===== config.mk =====
export PLATFORM = asap7
export DESIGN_NAME = ff_bank_cfg
export DESIGN_NICKNAME = d
export VERILOG_FILES = /design/src/rtl/ff_bank_cfg.sv
export SDC_FILE = /design/constraint.sdc
export NUM_CORES = 1
export LEC_CHECK = 0
export BUFFER_PORTS_ARGS = -buffer_cell BUFx4_ASAP7_75t_R
export CAP_MARGIN = 20
export CORE_MARGIN = 1
export CORE_UTILIZATION = 50
export CORNER = BC
export CTS_BUF_LIST = BUFx4_ASAP7_75t_R BUFx8_ASAP7_75t_R BUFx16f_ASAP7_75t_R
export CTS_CLUSTER_SIZE = 8
export DETAILED_ROUTE_END_ITERATION = 8
export HOLD_SLACK_MARGIN = 10.0
export PLACE_DENSITY = 0.77
export SLEW_MARGIN = 30
export SYNTH_ARGS = -nofsm -noshare
export SYNTH_HDL_FRONTEND = slang
export SYNTH_SLANG_ARGS = --single-unit

===== constraint.sdc =====
# times in ps, capacitances in fF
create_clock -name clk -period 360 [get_ports clk]
set_input_delay 54 -clock clk [delete_from_list [all_inputs] [get_ports clk]]
set_output_delay 54 -clock clk [all_outputs]
set_load 5 [all_outputs]

===== src/rtl/ff_bank_cfg.sv =====
// rtl/ff_bank_cfg.sv - configurable D/T/JK/SR storage-cell bank with change detection and counters
module ff_bank_cfg #(
    parameter int               WIDTH   = 4,
    parameter int               CNT_W   = 4,
    parameter logic [WIDTH-1:0] RST_VAL = '0
) (
    input  logic                     clk,
    input  logic                     rst_n,
    input  logic                     en,
    input  logic                     clr,
    input  logic [1:0]               mode,
    input  logic [WIDTH-1:0]         data_in,
    input  logic [WIDTH-1:0]         aux_in,
    output logic [WIDTH-1:0]         data_out,
    output logic [WIDTH-1:0]         chg_pulse,
    output logic [WIDTH*CNT_W-1:0]   chg_cnt,
    output logic                     sr_err,
    output logic                     sat_flag
);

    localparam logic [1:0]       MODE_D  = 2'b00;
    localparam logic [1:0]       MODE_T  = 2'b01;
    localparam logic [1:0]       MODE_JK = 2'b10;
    localparam logic [1:0]       MODE_SR = 2'b11;
    localparam logic [CNT_W-1:0] CNT_MAX = '1;
    localparam logic [CNT_W-1:0] CNT_ONE = {{(CNT_W-1){1'b0}}, 1'b1};

    logic [WIDTH-1:0]       r_q;
    logic [WIDTH-1:0]       r_chg;
    logic [WIDTH*CNT_W-1:0] r_cnt;
    logic                   r_sr_err;
    logic                   r_sat;

    logic [WIDTH-1:0]       w_next;
    logic [WIDTH-1:0]       w_chg;
    logic [WIDTH*CNT_W-1:0] w_cnt_next;
    logic [CNT_W-1:0]       w_cell_cnt;
    logic                   w_reach;
    logic                   w_sr_err;

    always_comb begin
        w_next = r_q;
        for (int i = 0; i < WIDTH; i++) begin
            case (mode)
                MODE_D:  w_next[i] = data_in[i];
                MODE_T:  w_next[i] = r_q[i] ^ data_in[i];
                MODE_JK: begin
                    case ({data_in[i], aux_in[i]})
                        2'b01:   w_next[i] = 1'b0;
                        2'b10:   w_next[i] = 1'b1;
                        2'b11:   w_next[i] = ~r_q[i];
                        default: w_next[i] = r_q[i];
                    endcase
                end
                default: begin
                    // S=R=1 is illegal and holds; it is flagged via sr_err instead
                    case ({data_in[i], aux_in[i]})
                        2'b10:   w_next[i] = 1'b1;
                        2'b01:   w_next[i] = 1'b0;
                        default: w_next[i] = r_q[i];
                    endcase
                end
            endcase
        end
        if (!en) begin
            w_next = r_q;
        end
    end

    assign w_chg    = w_next ^ r_q;
    assign w_sr_err = en && (mode == MODE_SR) && (|(data_in & aux_in));

    always_comb begin
        w_cnt_next = r_cnt;
        w_cell_cnt = '0;
        w_reach    = 1'b0;
        for (int i = 0; i < WIDTH; i++) begin
            w_cell_cnt = r_cnt[i*CNT_W +: CNT_W];
            if (clr) begin
                w_cnt_next[i*CNT_W +: CNT_W] = '0;
            end else if (w_chg[i] && (w_cell_cnt != CNT_MAX)) begin
                w_cnt_next[i*CNT_W +: CNT_W] = w_cell_cnt + CNT_ONE;
                if ((w_cell_cnt + CNT_ONE) == CNT_MAX) begin
                    w_reach = 1'b1;
                end
            end
        end
    end

    always_ff @(posedge clk or negedge rst_n) begin
        if (!rst_n) begin
            r_q      <= RST_VAL;
            r_chg    <= '0;
            r_cnt    <= '0;
            r_sr_err <= 1'b0;
            r_sat    <= 1'b0;
        end else begin
            r_q      <= w_next;
            r_chg    <= w_chg;
            r_cnt    <= w_cnt_next;
            r_sr_err <= w_sr_err;
            r_sat    <= clr ? 1'b0 : (r_sat | w_reach);
        end
    end

    assign data_out  = r_q;
    assign chg_pulse = r_chg;
    assign chg_cnt   = r_cnt;
    assign sr_err    = r_sr_err;
    assign sat_flag  = r_sat;

endmodule


# Word level (Yosys, flattened, before mapping)
# Cells that the tools add are included.
[op_classes] bitwise_logic=11 reduce_logical=12 n_eq_ne=23 addsub=4 muxes=34
[ops] cell="2-to-1 mux 4 bit" n=9
[ops] cell="case mux 1 bit (3 select lines)" n=8
[ops] cell="== test 2 bit (second input constant)" n=10
[ops] cell="adder 4 x 1 -> 4 bit (second input constant)" n=4
[ops] cell="== test 4 bit (second input constant)" n=4
[ops] cell="inequality test 4 bit (second input constant)" n=4
[ops] cell="2-to-1 mux 1 bit" n=13
[ops] cell="== test 2 x 1 -> 1 bit (second input constant)" n=5
[ops] cell="case mux 1 bit (2 select lines)" n=4
[ops] cell="nonzero test 2 bit" n=4
[ops] cell="logical AND 1 bit" n=6
[ops] cell="AND 4 bit" n=1
[ops] cell="inverter 1 bit" n=4
[ops] cell="OR reduction 4 bit" n=1
[ops] cell="XOR 1 bit" n=4
[ops] cell="XOR 4 bit" n=1
[ops] cell="zero test 2 bit" n=1
[ops] cell="bitwise OR 1 bit" n=1
[word_totals] output_inout_bits=26 register_bits=26 in_bits=14

# Depth between registers and ports, before layout
# Gate-level depths: netlist of run 1.
[depth] word_depth=19 depth_mapped=7 depth_no_buf=7

# Worst setup path before layout of run 1
# Ideal clock, no wire load.
[synth_path] path_kind="in2reg" startpoint="input data_in[2]" endpoint="register r_cnt[10] (netlist: chg_cnt[10])" required_time_ps=354.1 path_buffers=1 slack_ps=162.3 stages=7 setup_time_ps=5.9 t_arrival_ps=191.7 path_cell_list="BUFx3 -> NOR2x1 -> AO21x1 -> AO221x2 -> OR2x6 -> OR3x1 -> OA211x2"
[synth_between] elab_chain_len=7 elab_cells_between_ends=11
[synth_rtl] element="start, declared" line="12" source="input logic [WIDTH-1:0] data_in,"
[synth_rtl] element="== test 2 bit (tied with other cells)" line="48" source="case ({data_in[i], aux_in[i]})"
[synth_rtl] element="case mux 1 bit (3 select lines) or case mux 1 bit (2 select lines) (tied branches)" line="48, 57"
[synth_rtl] element="case mux 1 bit (3 select lines) *" line="44" source="case (mode)"
[synth_rtl] element="2-to-1 mux 4 bit *" line="65" source="if (!en) begin"
[synth_rtl] element="XOR 4 bit *" line="70" source="assign w_chg = w_next ^ r_q;"
[synth_rtl] element="logical AND 1 bit *" line="81" source="end else if (w_chg[i] && (w_cell_cnt != CNT_MAX)) begin"
[synth_rtl] element="nonzero test 2 bit (no source line) *"
[synth_rtl] element="end signal, assigned" line="100" source="r_cnt <= w_cnt_next;"
[synth_rtl] element="end, declared" line="30" source="logic [WIDTH*CNT_W-1:0] r_cnt;"
# Mark *: on every way between the ends. The rest lies on a longest branch, timed or not.
# A chain may end at the register's enable or synchronous reset.

# Worst setup path in the final report of run 1
[layout_path] startpoint="register r_q[0] (netlist: data_out[0])" endpoint="output data_out[0]"
[layout_rtl] element="start, declared" line="28" source="logic [WIDTH-1:0] r_q;"
[layout_rtl] element="start signal, assigned" line="98" source="r_q <= w_next;"
[layout_rtl] element="end, declared" line="14" source="output logic [WIDTH-1:0] data_out,"
# No word-level cell between the ends.

==> flow_summary.yaml, run 1 <==
power_and_ir_drop:
  peakVddDrop_uv: 1776
  power_density_nw_per_um2: 7932
  p_leak_nw: 15.49
timing:
  finalClockSkew_ps: 1.533
  maxClockFrequency_ghz: 5.012
  rsz0062_at_grt: "no"
  slew_violations: 0
  tns_ps: 0
  fin_crit_ps: 199.5
  tightest_slew_ps: 57.15
  finalSetupViolations: 0
  slew_headroom_pct: 82.14
  hold_viol_final: 0
  finalCritPeriodShare_pct: 55.42
detailed_routing:
  vias: 1947
  wl_um: 469
  dr.pass1.iters: 4
  viasPerCell: 6.321
  antenna_left: 0
  dr.first_iter.drc_count: 34
  wire_per_inst_um: 1.523
  drc_errors: 0
worst_setup_path:
  cpLargestDelayFamily: "flip-flops"
  cp_slowest_cell: "DFFASRHQNx1"
  worstPathArrival_ps: 146
  worstPathBufferInverterCount: 2
  start_kind: "flip-flop"
  setup.worst_path.end_class: "primary output"
  path_cells: "INVx2 -> BUFx4"
  critPathMaxStageDelay_ps: 62
  worst-path-max-fanout: 7
  worstPathRequired_ps: 306
  path_class: "flip-flop to primary output"
placed_design:
  place.port_buffers: 39
  hpwl_um: 369.8
  gp_congestion: 0.5025
final_layout:
  nets: 274
  register_area_um2: 9.856
  multi_input_area_um2: 12.28
  fillers: 287
  area_growth_pct: 23.91
  final_util_pct: 65.54
  drive_gt1_share_pct: 32.95
  final_common_cell: "BUFx4"
  layout_common_cells: "BUFx4, INVx1, DFFASRHQNx1, TIEHIx1"
  num_antenna_cells: 0
die:
  die_x_um: 9.079
  fp.dieH_um: 9.079
  io-pin-count: 40
  core_area_um2: 47.39
  row_count: 25
  design.die.area_um2: 82.43
  start_util_pct: 52.89
clocking:
  cts_tree: "done"
  htree_num_levels: 1
  clock-sinks: 26
  clock_path_buffers: 2
  clk_latency_ps: 40
  cts_resized: 0
  cts_buffers: 3
  cts_hold_buf: 0
  cts_root_buf: "BUFx4"
  postCtsSetupBuffers: 0
  clkTransAtPathRegs_ps: 19
global_routing:
  grt_pass1_wl_um: 787
  first_global_vias: 1770
  grt_overflow: 0
  grt_max_degree: 27
  grtUsageTotal_pct: 7.508
synth:
  synth_comb_area_leader: "compound AO/OA/AOI/OAI gates"
  synth_compound_area_share_pct: 26.64
  synth_cells: 200
  yosysWarningCount: 1
  synthXorXnorAreaFrac_pct: 0
  syn-cell-area_um2: 25.06
  synth-simple-area-share_pct: 22.34
  syn_area_per_cell_um2: 0.1253
  synth_top_area_share_pct: 39.33
  ys_ff_latch: 26
  ys_seq_area_share_pct: 39.33
  yosys-top-cells-area: "DFFASRHQNx1, INVx1, OA21x2"
  synthAdderAreaFrac_pct: 0
  synth.distinct_cells: 30
  synth_top_area_cell: "DFFASRHQNx1"
run:
  maxCapViolations: 0
worst_hold_path:
  min-delay-path-class: "input port to async pin"
outcome:
  status: "finished clean"
## final timing paths
kind                                               from                 endpoint  slack [ps]  cells after the start
min in group clk                                    clr  chg_cnt[11]$_DFFE_PN0P_          27                      2
worst min register to register  chg_cnt[11]$_DFFE_PN0P_  chg_cnt[11]$_DFFE_PN0P_          43                      1
worst min-delay path                              rst_n   chg_cnt[9]$_DFFE_PN0P_          18                      1
worst max-delay path              data_out[0]$_DFF_PN0_              data_out[0]         160                      2
worst max register to register    data_out[0]$_DFF_PN0_   chg_cnt[2]$_DFFE_PN0P_         163                      6
max in group asynchronous                         rst_n   chg_cnt[2]$_DFFE_PN0P_         327                      1
## sequential cells by signal (all words and copies together) (netlist names)
signal	flops
data_out	4
chg_pulse	4
sr_err	1
chg_cnt	16
sat_flag	1
## final cells by class
type / count / area share [%]
tie cells: 26 / 3.662
inverters: 45 / 6.573
flip-flops and latches: 26 / 31.74
repair buffers: 39 / 12.82
multi-input cells: 119 / 39.53
well taps: 50 / 4.695
clock buffers: 3 / 0.9859
## synth_stat cells, drive strengths merged
| cell | n |
|---|---|
| AND2 | 8 |
| AND3 | 13 |
| AND4 | 2 |
| AO21 | 12 |
| AO22 | 2 |
| AO221 | 5 |
| AO222 | 2 |
| AO32 | 7 |
| AOI21 | 3 |
| AOI211 | 1 |
| AOI221 | 1 |
| BUF | 9 |
| DFFASRHQN | 26 |
| INV | 45 |
| NAND2 | 13 |
| NOR2 | 5 |
| OA21 | 13 |
| OA211 | 7 |
| OAI21 | 5 |
| OR2 | 6 |
| OR3 | 9 |
| OR4 | 4 |
| OR5 | 1 |
| TIEHI | 1 |
## through the flow
step | power, W | std cells | worst slack (ps) | area, um2 | hold WS [ps]
final | 0.0002463 | 308 | 160.5 | 31.06 | 17.80
after global routing | 0.0002547 | 308 | 157.2 | 31.06 | 18.08
after CTS | 0.0002472 | 308 | 160.3 | 31.06 | 19.62
after detailed placement | 0.0001978 | 305 | 129.4 | 30.75 | 41.86
after global placement | 0.0001973 | 305 | 131.1 | 30.75 | 42.52
after floorplan | 0.0001716 | 225 | 162.3 | 26.16 | 37.10
## routing by layer
metal | vias up | global-route usage [%] | wire length (um)
M7 | - | 0 | 0
M6 | 0 | 0 | 0
M5 | 0 | 2.489 | 12
M4 | 15 | 2.120 | 49
M3 | 111 | 14.57 | 221
M2 | 1049 | 17.45 | 186
M1 | 772 | - | -
## report_power, final
| group | total (W) | switching (W) | internal (W) |
|---|---|---|---|
| registers | 0.0000944 | 0.0000118 | 0.0000825 |
| clock network | 0.0000508 | 0.0000305 | 0.0000203 |
| logic | 0.000101 | 0.0000544 | 0.0000467 |
| total | 0.000246 | 0.0000968 | 0.000150 |
## cell families after synthesis
logic type             after synthesis
AOI/OAI and AO/OA                   58
buffers and inverters               54
DFF                                 26
other                                1
and+or+nand+nor                     61
Note: power is estimated with default switching activity, not from simulation.
==> inputs of run 2 (changes only) <==
Settings changed: ABC_AREA from default to 1, PLACE_DENSITY 0.77 to 0.76.
Clock period 360 ps to 190 ps, I/O delays scaled along.
==> flow_summary.yaml, run 2 <==
synth:
  yosysMostFrequentCell: "INVx1"
  syn_area_per_cell_um2: 0.1238
  yosys-top-cells-area: "DFFASRHQNx1, AOI21x1, OAI21x1"
  synth_top_area_share_pct: 35.71
  synthFlopType: "DFFASRHQNx1"
  async_reset_ff_share_pct: 100.0
  synth_top_area_cell: "DFFASRHQNx1"
  synth.distinct_cells: 27
  synth_cells: 223
  ys_seq_area_share_pct: 35.71
  synthTopCellsByCount: "INVx1, AOI21x1, DFFASRHQNx1"
  ys_ff_latch: 26
  syn-cell-area_um2: 27.60
  yosysWarningCount: 1
final_layout:
  fillers: 301
  stdcell_area_um2: 36.07
  nets: 320
  num_antenna_cells: 0
  final_common_cell: "INVx1"
  final_util_pct: 66.88
  drive_gt1_share_pct: 30.49
  area_growth_pct: 30.69
  layout_common_cells: "INVx1, BUFx4, AOI21x1"
  largest_register_ffs: 16
worst_setup_path:
  worstPathArrival_ps: 156
  worst-path-max-fanout: 4
  setup.worst_path.end_class: "primary output"
  path_class: "flip-flop to primary output"
  start_kind: "flip-flop"
  worstPathRequired_ps: 162
power_and_ir_drop:
  power_density_nw_per_um2: 17060
  power_w: 0.0006152
  p_leak_nw: 17.97
  peakVddDrop_uv: 4631
die:
  core_area_um2: 53.93
  row_count: 27
  die_x_um: 9.429
  design.die.area_um2: 88.91
  start_util_pct: 51.18
  io-pin-count: 40
  fp.dieH_um: 9.429
global_routing:
  grt_pass1_wl_um: 809
  first_global_vias: 1897
  grt_overflow: 0
  grtUsageTotal_pct: 6.861
  grt_max_degree: 27
clocking:
  cts_tree: "done"
  clkTransAtPathRegs_ps: 20
  cts_root_buf: "BUFx4"
  cts_buffers: 3
  clock_path_buffers: 2
  clk_latency_ps: 40
  clock-sinks: 26
  htree_num_levels: 1
run:
  maxCapViolations: 0
timing:
  rsz0062_at_grt: "yes"
  tns_ps: 0
  hold_viol_final: 0
  slew_headroom_pct: 73.80
  finalSetupViolations: 0
  finalCritPeriodShare_pct: 97.34
  slew_violations: 0
  fin_crit_ps: 184.9
  maxClockFrequency_ghz: 5.407
  tightest_slew_ps: 83.86
  finalClockSkew_ps: 2.149
  layout_setup_ws_ps: 5.059
worst_hold_path:
  min-delay-path-class: "input port to flip-flop"
detailed_routing:
  wl_um: 452
  wl_m2_um: 180
  viasPerCell: 5.588
  antenna_left: 0
  dr.first_iter.drc_count: 23
  dr.pass1.iters: 3
  wl_m4_um: 40
  vias: 2006
  drc_errors: 0
  wl_m3_um: 218
  wire_per_inst_um: 1.259
placed_design:
  gp_congestion: 0.5375
  pre_cts_slack_ps: -0.1109
  dpl_cell_area_um2: 35.06
  place.port_buffers: 39
  hpwl_um: 392.5
outcome:
  status: "finished clean"
-- run 2: cell count changes after synthesis, sizes merged, moves of 7 or more --
cell,delta
AO32,-7
NOR2,+20
OR3,-9
AND3,-8
AOI21,+29
NAND2,+14
AO21,-8
OA21,-8
OAI21,+15
-- run 2: per-layer routing --
layer,vias up,track usage [%],part of all wire [%]
M2,1073,15.52,40
M1,836,-,-
M6,0,0,0
M4,15,2.236,8.8
M3,82,13.69,48
M7,-,0,0
M5,0,1.850,2.7
-- run 2: power breakdown --
part	leakage, nW	total [W]	internal [W]	switching, W
logic	14.8	0.000302	0.000119	0.000183
registers	2.76	0.000190	0.000170	0.0000198
clock network	0.381	0.000123	0.0000618	0.0000612
-- run 2: stage by stage --
stage          instances  hold WS [ps]
2_1_floorplan        248         11.60
3_3_place_gp         349         37.42
3_5_place_dp         349         37.59
4_1_cts              357         10.54
5_1_grt              359         11.09
6_report             359         10.74
-- run 2: cell type report --
type | instances | area [um2] | share of cell area [%]
sequential | 26 | 9.856 | 27.32
inverter | 51 | 2.377 | 6.589
timing repair buffer | 58 | 5.759 | 15.97
tap | 54 | 1.575 | 4.365
tie | 26 | 1.137 | 3.153
multi-input combinational | 140 | 14.89 | 41.27
clock buffer | 4 | 0.4811 | 1.334
-- run 2: worst paths after layout --
path	startpoint	slack, ps	endpoint	cells past startpoint
worst max-delay path	data_out[0]$_DFF_PN0_	5	data_out[0]	3
min in group asynchronous	rst_n	26	chg_cnt[14]$_DFFE_PN0P_	3
worst min register to register	chg_cnt[15]$_DFFE_PN0P_	40	chg_cnt[15]$_DFFE_PN0P_	1
max in group asynchronous	rst_n	146	chg_pulse[0]$_DFF_PN0_	3
worst max register to register	data_out[3]$_DFF_PN0_	7	chg_cnt[13]$_DFFE_PN0P_	7
worst min-delay path	data_in[0]	11	data_out[0]$_DFF_PN0_	3
-- run 2: cells by family after synthesis --
family	share of synthesized area (%)
xor+xnor	0.5811
simple gates	25.25
buf+inv	10.20
flops	35.71
other cells	0.1585
compound gates	28.10
-- run 2: critical path: stages (launching register included) --
cell         delay, ps
DFFASRHQNx1         54
BUFx3               23
INVx1               14
BUFx4               25
-- run 2: repair_timing --
action | 4_1_cts | 5_1_grt
hold buffers | 4 | 0
gates resized for setup | 0 | 0
setup buffers | 0 | 2
endpoints found under the hold margin | 31 | 0
setup endpoints to repair | 0 | 5
==> inputs of run 3 (changes only) <==
Settings changed: PLACE_DENSITY 0.76 to 0.74.
==> flow_summary.yaml, run 3 (synthesis gave the netlist of run 2 again) <==
clocking:
  clkTransAtPathRegs_ps: 23
  htree_num_levels: 1
  clock_path_buffers: 2
  cts_buffers: 3
  clk_latency_ps: 42
  cts_resized: 0
  clock-sinks: 26
  cts_root_buf: "BUFx4"
  cts_tree: "done"
detailed_routing:
  wl_um: 497
  wl_m4_um: 43
  dr.pass1.iters: 3
  vias: 2056
  antenna_left: 0
  wire_per_inst_um: 1.373
  drc_errors: 0
  dr.first_iter.drc_count: 44
  viasPerCell: 5.680
  wl_m3_um: 239
  wl_m2_um: 198
power_and_ir_drop:
  power_frac_seq_pct: 31.9
  p_clk_share_pct: 18.2
  internal_power_w: 0.0003305
  p_leak_nw: 17.87
  power_density_nw_per_um2: 16730
  peakVddDrop_uv: 4005
  swShare_pct: 45.19
  comb_power_share_pct: 49.9
  p_sw_w: 0.0002726
die:
  io-pin-count: 40
  row_count: 27
  die_x_um: 9.429
  fp.dieH_um: 9.429
  start_util_pct: 51.18
  core_area_um2: 53.93
  design.die.area_um2: 88.91
final_layout:
  final_common_cell: "INVx1"
  drive_gt1_share_pct: 31.17
  layout_common_cells: "INVx1, BUFx4, AOI21x1"
  finalNonFillerCells: 362
  area_growth_pct: 30.64
  stdcell_area_um2: 36.06
  largest_register_ffs: 16
  num_antenna_cells: 0
  nets: 323
  final_util_pct: 66.86
timing:
  tightest_slew_ps: 86.86
  slew_violations: 0
  finalSetupViolations: 0
  finalClockSkew_ps: 3.115
  fin_crit_ps: 182.9
  rsz0062_at_grt: "no"
  finalCritPeriodShare_pct: 96.25
  maxClockFrequency_ghz: 5.468
  hold_viol_final: 0
  slew_headroom_pct: 72.86
global_routing:
  grt_pass1_wl_um: 853
  first_global_vias: 1990
  grt_overflow: 0
  grtUsageTotal_pct: 7.341
  grt_max_degree: 27
worst_setup_path:
  setup.worst_path.end_class: "flip-flop"
  critPathMaxStageDelay_ps: 55
  worstPathRequired_ps: 221
  worst-path-max-fanout: 5
  critPathMostFrequentCell: "NOR2x2"
  r2r_slack_ps: 7
  worstPathArrival_ps: 214
  start_kind: "flip-flop"
  path_class: "flip-flop to flip-flop"
  path_cells: "AND2x2 -> AOI21x1 -> AOI211x1 -> NOR2x2 -> NOR2x2 -> AO21x1 -> NOR2x1"
  cp_slowest_cell: "DFFASRHQNx1"
placed_design:
  dpl_cell_area_um2: 35.21
  hpwl_um: 405.8
  gp_congestion: 0.5339
  place.port_buffers: 39
  post-place-cells: 352
worst_hold_path:
  min-delay-path-class: "input port to flip-flop"
outcome:
  status: "finished clean"
run:
  maxCapViolations: 0
==> run 3: cell types whose count changed in the layout (fill, tap and decap cells not counted) <==
cell / delta
BUFx3: +6
BUFx6f: -3
BUFx8: -1
INVx3: +1
==> run 3: routing by layer <==
metal	track usage (%)	vias to the layer above	part of all wire, %
M3	14.87	91	48
M5	2.288	0	2.8
M1	-	842	-
M2	16.19	1106	40
M4	2.236	17	8.7
M6	0	0	0
M7	0	-	0
==> run 3: power by group through the flow <==
stage                     Sequential [W]  Combinational, W  Clock (W)
after CTS                       0.000193          0.000297   0.000108
after global placement          0.000197          0.000293          0
final                           0.000192          0.000301   0.000110
after detailed placement        0.000197          0.000295          0
after floorplan                 0.000193          0.000210          0
after global routing            0.000194          0.000313   0.000115
==> run 3: final cells by class <==
type | instances | area, um2
tie cells | 26 | 1.137
well taps | 54 | 1.575
multi-input cells | 140 | 14.89
repair buffers | 61 | 5.847
inverters | 51 | 2.377
fillers | 315 | 17.88
flip-flops and latches | 26 | 9.856
clock inverters | 1 | 0.07290
clock buffers | 3 | 0.3062
==> run 3: critical path, delay by kind of cell (launching register included) <==
kind            cells  cell delay [ps]
simple gates        4               61
compound gates      3               55
flops               1               55
==> run 3: final timing paths <==
path,from,endpoint,cells past startpoint
setup / recovery,data_out[3]$_DFF_PN0_,chg_cnt[13]$_DFFE_PN0P_,7
hold / removal,data_in[0],data_out[0]$_DFF_PN0_,3
setup reg to reg,data_out[3]$_DFF_PN0_,chg_cnt[13]$_DFFE_PN0P_,7
hold reg to reg,chg_cnt[10]$_DFFE_PN0P_,chg_cnt[10]$_DFFE_PN0P_,1
max in group asynchronous,rst_n,chg_cnt[10]$_DFFE_PN0P_,3
min in group asynchronous,rst_n,chg_pulse[1]$_DFF_PN0_,3
==> run 3: what timing repair did <==
action,CTS,global route
hold buffers,4,0
hold endpoints to repair,31,0
setup buffers,0,2
setup endpoints to repair,0,2
==> run 3: stage by stage <==
stage | setup TNS [ps] | total power [W] | hold WS (ps) | worst slack (ps)
after global placement | 0 | 0.0004903 | 37.90 | 1.050
after global routing | 0 | 0.0006224 | 10.54 | 1.262
after detailed placement | -1.751 | 0.0004922 | 37.41 | -1.545
final | 0 | 0.0006031 | 9.793 | 7.124
after floorplan | 0 | 0.0004024 | 11.60 | 0.9904
after CTS | 0 | 0.0005989 | 10.50 | 5.618
